==> config.mk <==
export PLATFORM = asap7
export DESIGN_NAME = pmc_ac_serializer
export DESIGN_NICKNAME = d
export VERILOG_FILES = /design/src/rtl/pmc_ac_pkg.sv /design/src/rtl/pmc_ac_clk_divider.sv /design/src/rtl/pmc_ac_serializer.sv
export SDC_FILE = /design/constraint.sdc
export NUM_CORES = 1
export LEC_CHECK = 0
export BUFFER_PORTS_ARGS = -buffer_cell BUFx2_ASAP7_75t_R
export CORE_UTILIZATION = 57
export CORNER = TC
export CTS_CLUSTER_DIAMETER = 5
export DETAILED_ROUTE_END_ITERATION = 10
export GPL_TIMING_DRIVEN = 0
export PLACE_DENSITY = 0.82
export SLEW_MARGIN = 20
export SYNTH_ARGS = -nofsm -noshare
export SYNTH_HDL_FRONTEND = slang
export SYNTH_SLANG_ARGS = --single-unit
==> constraint.sdc <==
# times in ps, capacitances in fF
create_clock -name clk -period 500 [get_ports clk]
set_input_delay 125 -clock clk [delete_from_list [all_inputs] [get_ports clk]]
set_output_delay 125 -clock clk [all_outputs]
set_load 5 [all_outputs]
==> src/rtl/pmc_ac_pkg.sv <==
// Shared constants and state type for the analog-configuration serializer.
package pmc_ac_pkg;

  localparam int unsigned PMC_AC_NUM_REGS  = 4;
  localparam int unsigned PMC_AC_REG_WIDTH = 32;
  localparam int unsigned PMC_AC_DIV_WIDTH = 8;

  typedef enum logic [2:0] {
    ST_IDLE,
    ST_SCLK_LO,
    ST_SCLK_HI,
    ST_LOAD,
    ST_DONE
  } pmc_ac_ser_state_t;

endpackage

==> src/rtl/pmc_ac_clk_divider.sv <==
// Phase timer for the serial interface: down-counter that flags the last
// cycle of a phase. Reloaded by the sequencer at every phase change.
module pmc_ac_clk_divider
  import pmc_ac_pkg::*;
#(
  parameter int unsigned DIV_WIDTH = PMC_AC_DIV_WIDTH
) (
  input  logic                 clk,
  input  logic                 rst_n,
  input  logic                 load,
  input  logic [DIV_WIDTH-1:0] load_val,
  output logic                 phase_end
);

  logic [DIV_WIDTH-1:0] cnt_q;

  // Count down to zero and hold there; a load restarts the phase.
  always_ff @(posedge clk or negedge rst_n) begin
    if (!rst_n) begin
      cnt_q <= '0;
    end else if (load) begin
      cnt_q <= load_val;
    end else if (cnt_q != '0) begin
      cnt_q <= cnt_q - 1'b1;
    end
  end

  assign phase_end = (cnt_q == '0);

endmodule

==> src/rtl/pmc_ac_serializer.sv <==
// Snapshots the analog-config register bank on start and shifts it out
// MSB-first, REG_0 first, on ac_sclk/ac_sdata, then strobes ac_load.
module pmc_ac_serializer
  import pmc_ac_pkg::*;
#(
  parameter int unsigned NUM_REGS  = PMC_AC_NUM_REGS,
  parameter int unsigned REG_WIDTH = PMC_AC_REG_WIDTH,
  parameter int unsigned DIV_WIDTH = PMC_AC_DIV_WIDTH
) (
  input  logic                          clk,
  input  logic                          rst_n,
  input  logic                          start,
  input  logic [DIV_WIDTH-1:0]          clk_div,
  input  logic [NUM_REGS*REG_WIDTH-1:0] regs,
  output logic                          busy,
  output logic                          done,
  output logic                          ac_sclk,
  output logic                          ac_sdata,
  output logic                          ac_load
);

  localparam int unsigned N     = NUM_REGS * REG_WIDTH;
  localparam int unsigned CNT_W = $clog2(N);

  pmc_ac_ser_state_t    state_q, state_d;
  logic [N-1:0]         shift_q, shift_d;
  logic [N-1:0]         snap;
  logic [CNT_W-1:0]     bit_cnt_q, bit_cnt_d;
  logic [DIV_WIDTH-1:0] div_q, div_d;
  logic [DIV_WIDTH-1:0] div_val;
  logic                 div_load;
  logic                 phase_end;
  logic                 busy_d, done_d, sclk_d, sdata_d, load_d;

  pmc_ac_clk_divider #(
    .DIV_WIDTH(DIV_WIDTH)
  ) u_div (
    .clk      (clk),
    .rst_n    (rst_n),
    .load     (div_load),
    .load_val (div_val),
    .phase_end(phase_end)
  );

  // Reorder the bank so the first bit to send (REG_0 MSB) sits at the top.
  always_comb begin
    snap = '0;
    for (int unsigned k = 0; k < NUM_REGS; k++) begin
      snap[N-1-k*REG_WIDTH -: REG_WIDTH] = regs[k*REG_WIDTH +: REG_WIDTH];
    end
  end

  // State, datapath and output registers.
  always_ff @(posedge clk or negedge rst_n) begin
    if (!rst_n) begin
      state_q   <= ST_IDLE;
      shift_q   <= '0;
      bit_cnt_q <= '0;
      div_q     <= '0;
      busy      <= 1'b0;
      done      <= 1'b0;
      ac_sclk   <= 1'b0;
      ac_sdata  <= 1'b0;
      ac_load   <= 1'b0;
    end else begin
      state_q   <= state_d;
      shift_q   <= shift_d;
      bit_cnt_q <= bit_cnt_d;
      div_q     <= div_d;
      busy      <= busy_d;
      done      <= done_d;
      ac_sclk   <= sclk_d;
      ac_sdata  <= sdata_d;
      ac_load   <= load_d;
    end
  end

  // Next-state, datapath update and next-output decode.
  always_comb begin
    state_d   = state_q;
    shift_d   = shift_q;
    bit_cnt_d = bit_cnt_q;
    div_d     = div_q;
    div_load  = 1'b0;
    div_val   = div_q;

    unique case (state_q)
      ST_IDLE: begin
        if (start) begin
          shift_d   = snap;
          div_d     = clk_div;
          bit_cnt_d = '0;
          // Divider is primed straight from clk_div so the first low phase
          // already spans clk_div+1 cycles.
          div_load  = 1'b1;
          div_val   = clk_div;
          state_d   = ST_SCLK_LO;
        end
      end
      ST_SCLK_LO: begin
        if (phase_end) begin
          div_load = 1'b1;
          state_d  = ST_SCLK_HI;
        end
      end
      ST_SCLK_HI: begin
        if (phase_end) begin
          div_load = 1'b1;
          if (bit_cnt_q == CNT_W'(N - 1)) begin
            state_d = ST_LOAD;
          end else begin
            bit_cnt_d = bit_cnt_q + 1'b1;
            shift_d   = {shift_q[N-2:0], 1'b0};
            state_d   = ST_SCLK_LO;
          end
        end
      end
      ST_LOAD: begin
        if (phase_end) begin
          state_d = ST_DONE;
        end
      end
      ST_DONE: begin
        state_d = ST_IDLE;
      end
      default: begin
        state_d = ST_IDLE;
      end
    endcase

    // Outputs are decoded from the next state into flops, so each pin is a
    // direct register output aligned with the state it belongs to.
    busy_d  = (state_d == ST_SCLK_LO) || (state_d == ST_SCLK_HI) || (state_d == ST_LOAD);
    done_d  = (state_d == ST_DONE);
    sclk_d  = (state_d == ST_SCLK_HI);
    load_d  = (state_d == ST_LOAD);
    sdata_d = ((state_d == ST_SCLK_LO) || (state_d == ST_SCLK_HI)) ? shift_d[N-1] : 1'b0;
  end

endmodule
==> impl_metrics.csv, run 1 <==
group,metric,value,unit
detailed_routing,top_layer_used,"M5",
power,combinationalPowerShare,28.0,%
timing,tightest_slew,129,ps
global_route,grt_pass1_vias,7441,
floorplan,die_w,16.2,um
timing,hold_violations,0,
placement,gp_congestion,0.550,
finish,nets,1167,
power,p_sw_share,33.1,%
finish,syn_to_final_growth,22.6,%
power,power_density,10400,nW/um2
critical_path,arrival,232,ps
detailed_routing,via_count,7635,
synth,yosys_most_used_dff,"DFFASRHQNx1",
synth,ys_warn_count,1,
critical_path,start_kind,"flip-flop",
floorplan,core_area,199,um2
clock_tree,clkLatencyLatePin,84,ps
timing,setup_tns,0,ps
synth,synthCells,707,
clock_tree,cts_sinks,158,
detailed_routing,postRouteWirelength,2050,um
clock_tree,cts_tree,"built",
power,p_total,1470,uW
timing,post-route-period-util,71.5,%
critical_path,worstRegToRegCells,8,
critical_path,crit_type,"reg -> out",
power,irDropWorstVdd,3.98,mV
synth,avgSynthCellArea,0.163,um2
detailed_routing,remaining_drc_errors,0,
floorplan,start_util,57.9,%
synth,ys_types,33,
power,p_sw,488,uW
clock_tree,cts.htree.levels,4,
synth,seq_area_frac_synth,52.1,%
synth,synth_area,115,um2
clock_tree,cts-resized-gates,0,
detailed_routing,m3WireLength,992,um
timing,finClkSkew,5.88,ps
floorplan,io_pins,144,
global_route,grt_max_degree,69,
timing,setup_viol,0,
timing,rsz0062_at_grt,"no",
clock_tree,cts_buffers,17,
placement,dp_slack,125,ps
flow_run,maxCapViolations,0,
outcome,outcome,"complete, no violations",
timing,whs,36.6,ps
finish,antennaDiodeCount,0,
power,p_int,986,uW
critical_path,critPathCaptureType,"output port",
placement,portBuffers,143,
timing,slew_violations,0,
clock_tree,clock-root-buffer,"BUFx4",
clock_tree,cts.repair_timing.setup_buffer_count,0,
global_route,grt-ovfl-total,0,
critical_path,path_max_fanout,7,
floorplan,die_h,16.2,um
global_route,grt.total_usage,9.81,%
timing,slew_headroom,59.7,%
detailed_routing,viasPerCell,6.67,
clock_tree,clock_path_buffers,2,
timing,period_needed,357,ps
detailed_routing,wl_m4,194,um
global_route,grt_pass1_wl,3410,um
critical_path,worstPathRequired,375,ps
power,seq_power_share,51.0,%
finish,final.fill_count,1031,
timing,fin_ws,143,ps
detailed_routing,wl_per_cell,1.79,um
detailed_routing,drt_pass1_iterations,3,
clock_tree,clk_pin_slew_worst_paths,16,ps
clock_tree,hold_buffers,0,
synth,ys_ff_latch,158,
detailed_routing,drt_iter0_drc,190,
detailed_routing,ant_nets,0,
floorplan,num_rows,52,
power,power_frac_clock,20.9,%
power,p_leak,0.110,uW
floorplan,fp.dieArea,263,um2
placement,place_hpwl,1510,um
hold_path,hp-class,"in -> async",
detailed_routing,drt-m2-wl,768,um
timing,fmax,2800,MHz
synth,synthArstFlopShare,100,%
finish,drive_above_1_share,37.3,%
==> metrics by stage <==
| step | util [%] | instances | area, um2 |
|---|---|---|---|
| finish | 71.0 | 1145 | 141 |
| global route | 71.0 | 1145 | 141 |
| CTS | 71.0 | 1145 | 141 |
| detailed placement | 68.5 | 1113 | 136 |
| global placement | 68.1 | 1111 | 135 |
| floorplan | - | 864 | 122 |
==> area by class of cell <==
type | count | area (um2) | area share, %
sequential | 158 | 59.9 | 42.5
multi-input combinational | 479 | 49.2 | 34.9
timing repair buffer | 145 | 11.3 | 7.98
tie | 158 | 6.91 | 4.90
buffer | 53 | 5.12 | 3.63
clock buffer | 20 | 3.59 | 2.54
tap | 104 | 3.03 | 2.15
clock inverter | 12 | 1.30 | 0.920
inverter | 16 | 0.700 | 0.496
==> cell usage in the layout, fill, tap and decap left out, types with 2 or more instances in the layout <==
cell type / n
BUFx2: 176
DFFASRHQNx1: 158
TIEHIx1: 158
NAND2x1: 137
OA21x2: 136
OAI21x1: 127
INVx1: 16
BUFx10: 16
AO21x1: 14
BUFx6f: 14
BUFx3: 8
OR3x1: 8
NOR2x1: 8
AND3x1: 6
INVx3: 6
OR2x2: 5
AOI21x1: 5
AND2x2: 4
OA211x2: 4
AND4x1: 3
OR4x1: 3
XOR2x2: 3
INVx5: 3
AND5x1: 2
AO22x1: 2
OR5x1: 2
XNOR2x2: 2
==> flip-flops by register name, indices dropped and copies added, names as in the netlist <==
name,cells
ac_sdata,1
busy,1
u_div.cnt_q,8
ac_sclk,1
bit_cnt_q,7
div_q,8
done,1
ac_load,1
state_q,2
shift_q,128
==> cell usage after synthesis (all sizes together) (2+ instances only) <==
master,instances,area share (%)
OR2,6,0.53
AOI21,5,0.51
OA21,136,12
AO22,2,0.23
AND4,4,0.37
BUF,53,4.5
NAND2,137,10
XOR2,3,0.42
AND5,3,0.46
OA211,4,0.41
AND2,4,0.30
XNOR2,2,0.28
INV,16,0.61
OR3,8,0.61
OR4,3,0.27
OAI21,127,13
DFFASRHQN,158,52
NOR2,8,0.61
OR5,2,0.20
AO21,14,1.1
AND3,6,0.46
==> final timing paths <==
check | startpoint | endpoint | slack [ps]
worst max-delay path | done | done | 143
worst min-delay path | rst_n | shift_q[111] | 37
worst max register to register | u_div.cnt_q[0] | shift_q[126] | 173
worst min register to register | shift_q[17] | shift_q[17] | 55
max in group asynchronous | rst_n | shift_q[41] | 360
min in group clk | shift_q[17] | shift_q[17] | 55
==> kinds of logic after synthesis <==
kind of cell,after synthesis,synth area share [%]
AO/OA/AOI/OAI,292,27.7
other,1,0.0380
flip-flops,158,52.1
XOR/XNOR,5,0.697
AND/OR/NAND/NOR,182,14.4
buffers and inverters,69,5.06
==> power by group through the flow <==
stage / clock, uW / sequential [uW] / combinational [uW]
6_report: 308 / 752 / 413
5_1_grt: 321 / 764 / 436
4_1_cts: 310 / 753 / 414
3_5_place_dp: 0 / 761 / 412
3_3_place_gp: 0 / 759 / 404
2_1_floorplan: 0 / 746 / 344
==> worst max-delay path, stage by stage, from the launching register on <==
cell         delay [ps]
DFFASRHQNx1          84
INVx1                29
BUFx2                35
==> layer usage <==
layer / GRT usage, % / up-vias
M7: 0 / -
M6: 0 / 0
M5: 3.54 / 0
M4: 2.61 / 96
M3: 19.1 / 417
M2: 23.2 / 4228
M1: - / 2894
Note: power is estimated with default switching activity, not from simulation.
==> run 2: changes to the inputs <==
- CORE_UTILIZATION: 57 -> 52
- PLACE_DENSITY: 0.82 -> 0.79
- clock period: 500 -> 310 ps (I/O delays scaled with it)
==> impl_metrics.csv, run 2 (synthesized netlist as in run 1, its figures left out) <==
group,metric,value,unit
timing,setup_viol,0,
detailed_routing,via_count,7750,
global_route,grt.total_usage,9.36,%
timing,slew_violations,0,
critical_path,endpoint,"bit_cnt_q[5]",
detailed_routing,drt-m2-wl,799,um
clock_tree,clock-root-buffer,"BUFx4",
finish,nets,1180,
floorplan,num_rows,54,
finish,reg_top3,"shift_q (128), div_q (8), u_div.cnt_q (8)",
global_route,grt_pass1_wl,3480,um
floorplan,fp.dieArea,285,um2
finish,mostFrequentLayoutCells,"BUFx2, DFFASRHQNx1, TIEHIx1",
floorplan,io_pins,144,
clock_tree,cts_tree,"built",
detailed_routing,viasPerCell,6.67,
power,irDropWorstVdd,4.81,mV
global_route,grt_max_degree,71,
hold_path,hp-class,"in -> reg",
finish,antennaDiodeCount,0,
detailed_routing,postRouteWirelength,2130,um
critical_path,crit_path_top_delay_cell,"DFFASRHQNx1",
detailed_routing,drt_pass1_iterations,3,
finish,seq_area,59.9,um2
placement,place_hpwl,1570,um
detailed_routing,m3WireLength,1050,um
critical_path,reg2reg_to,"bit_cnt_q[5]",
critical_path,crit_top_cell,"BUFx3",
finish,multi_input_area,49.3,um2
finish,largest_register_ff_count,128,
finish,regMostFlops,"shift_q",
hold_path,holdCritStartpoint,"regs[96]",
critical_path,worstPathCellList,"OR4x1, NOR2x1, OR3x1, BUFx3, BUFx3, AO22x1, OA21x2",
power,p_total,2440,uW
critical_path,arrival,368,ps
global_route,m2_usage,21.7,%
critical_path,path_max_fanout,10,
outcome,outcome,"complete, no violations",
timing,hold_violations,0,
timing,tightest_slew,84.5,ps
clock_tree,clock_path_buffers,2,
clock_tree,cts_sinks,158,
timing,rsz0062_at_grt,"yes",
detailed_routing,wl_per_cell,1.83,um
detailed_routing,remaining_drc_errors,0,
global_route,grt-ovfl-total,0,
power,p_leak,0.114,uW
global_route,grt.busiest_layer,"M2",
clock_tree,cts_buffers,17,
finish,design_area,143,um2
global_route,grt_pass1_vias,7465,
timing,fmax,3290,MHz
timing,fin_ws,6.08,ps
critical_path,regToRegSetupSlack,6,ps
critical_path,r2r_start,"bit_cnt_q[3]",
global_route,use_m3,18.7,%
critical_path,worstPathRequired,375,ps
clock_tree,cts.htree.levels,4,
floorplan,die_w,16.9,um
finish,final_common_cell,"BUFx2",
finish,drive_above_1_share,38.1,%
finish,syn_to_final_growth,24.4,%
timing,finClkSkew,6.30,ps
detailed_routing,drt_iter0_drc,179,
placement,portBuffers,143,
clock_tree,clkLatencyLatePin,85,ps
placement,dp_slack,-19.3,ps
critical_path,crit_path_max_incr_delay,74,ps
clock_tree,clk_pin_slew_worst_paths,17,ps
flow_run,maxCapViolations,0,
global_route,use_m4,2.45,%
power,power_density,17100,nW/um2
critical_path,start_kind,"flip-flop",
timing,setup_tns,0,ps
floorplan,die_h,16.9,um
timing,period_needed,304,ps
floorplan,start_util,53.3,%
timing,post-route-period-util,98.0,%
critical_path,worstRegToRegCells,7,
detailed_routing,ant_nets,0,
finish,final.fill_count,1121,
critical_path,critPathCaptureType,"flip-flop",
floorplan,core_area,216,um2
critical_path,crit_type,"reg -> reg",
placement,dpl_cell_area,136,um2
timing,slew_headroom,73.6,%
critical_path,crit_start,"bit_cnt_q[3]",
placement,gp_congestion,0.528,
detailed_routing,wl_m4,182,um
timing,whs,13.7,ps
==> run 2: cell types whose count changed in the layout (fill, tap and decap cells not counted), sizes merged <==
cell | previous run | this run
BUF | 218 | 231
==> run 2: worst max-delay path: cells and delay by family (launching register included) <==
family	cells	cell delay [ps]
and+or+nand+nor	3	110
buffers and inverters	2	48
AOI/OAI and AO/OA	2	50
DFF	1	74
==> run 2: worst min-delay path by stage <==
stage                   end  slack (ps)  cells past startpoint
2_1_floorplan  shift_q[126]          54                      1
3_3_place_gp    shift_q[61]          55                      1
3_5_place_dp    shift_q[73]          56                      1
4_1_cts         shift_q[61]           3                      2
5_1_grt          shift_q[0]           8                      2
6_report         shift_q[0]          14                      2
==> run 2: what timing repair did <==
item / 4_1_cts / 5_1_grt
setup buffers: 8 / 3
hold buffers: 1 / 1
pin swaps: 2 / 3
hold endpoints to repair: 28 / 1
resized for setup: 10 / 2
gates cloned: 0 / 0
endpoints found under the setup margin: 112 / 109
==> run 2: metal layers <==
metal | share of wire, % | up-vias
M7 | 0 | -
M6 | 0 | 0
M5 | 4.5 | 0
M4 | 8.5 | 103
M3 | 49 | 419
M2 | 38 | 4308
M1 | - | 2920
==> run 2: per-stage QoR <==
step,utilization [%],cells
global route,66.3,1162
finish,66.3,1162
CTS,66.1,1158
floorplan,-,864
detailed placement,63.2,1117
global placement,62.8,1115
==> run 2: where the power goes <==
part	internal [uW]	total (uW)	switching, uW	leakage, uW
registers	999	1200	204	0.0270
clock network	283	537	254	0.00736
logic	355	702	347	0.0792
total	1640	2440	805	0.114
==> run 2: layout make-up <==
| type | instances | share of cell area, % |
|---|---|---|
| tie | 158 | 4.83 |
| timing repair buffer | 158 | 8.72 |
| sequential | 158 | 41.9 |
| tap | 108 | 2.20 |
| clock buffer | 20 | 2.74 |
| buffer | 53 | 3.69 |
| clock inverter | 12 | 1.01 |
| inverter | 16 | 0.489 |
| multi-input combinational | 479 | 34.4 |
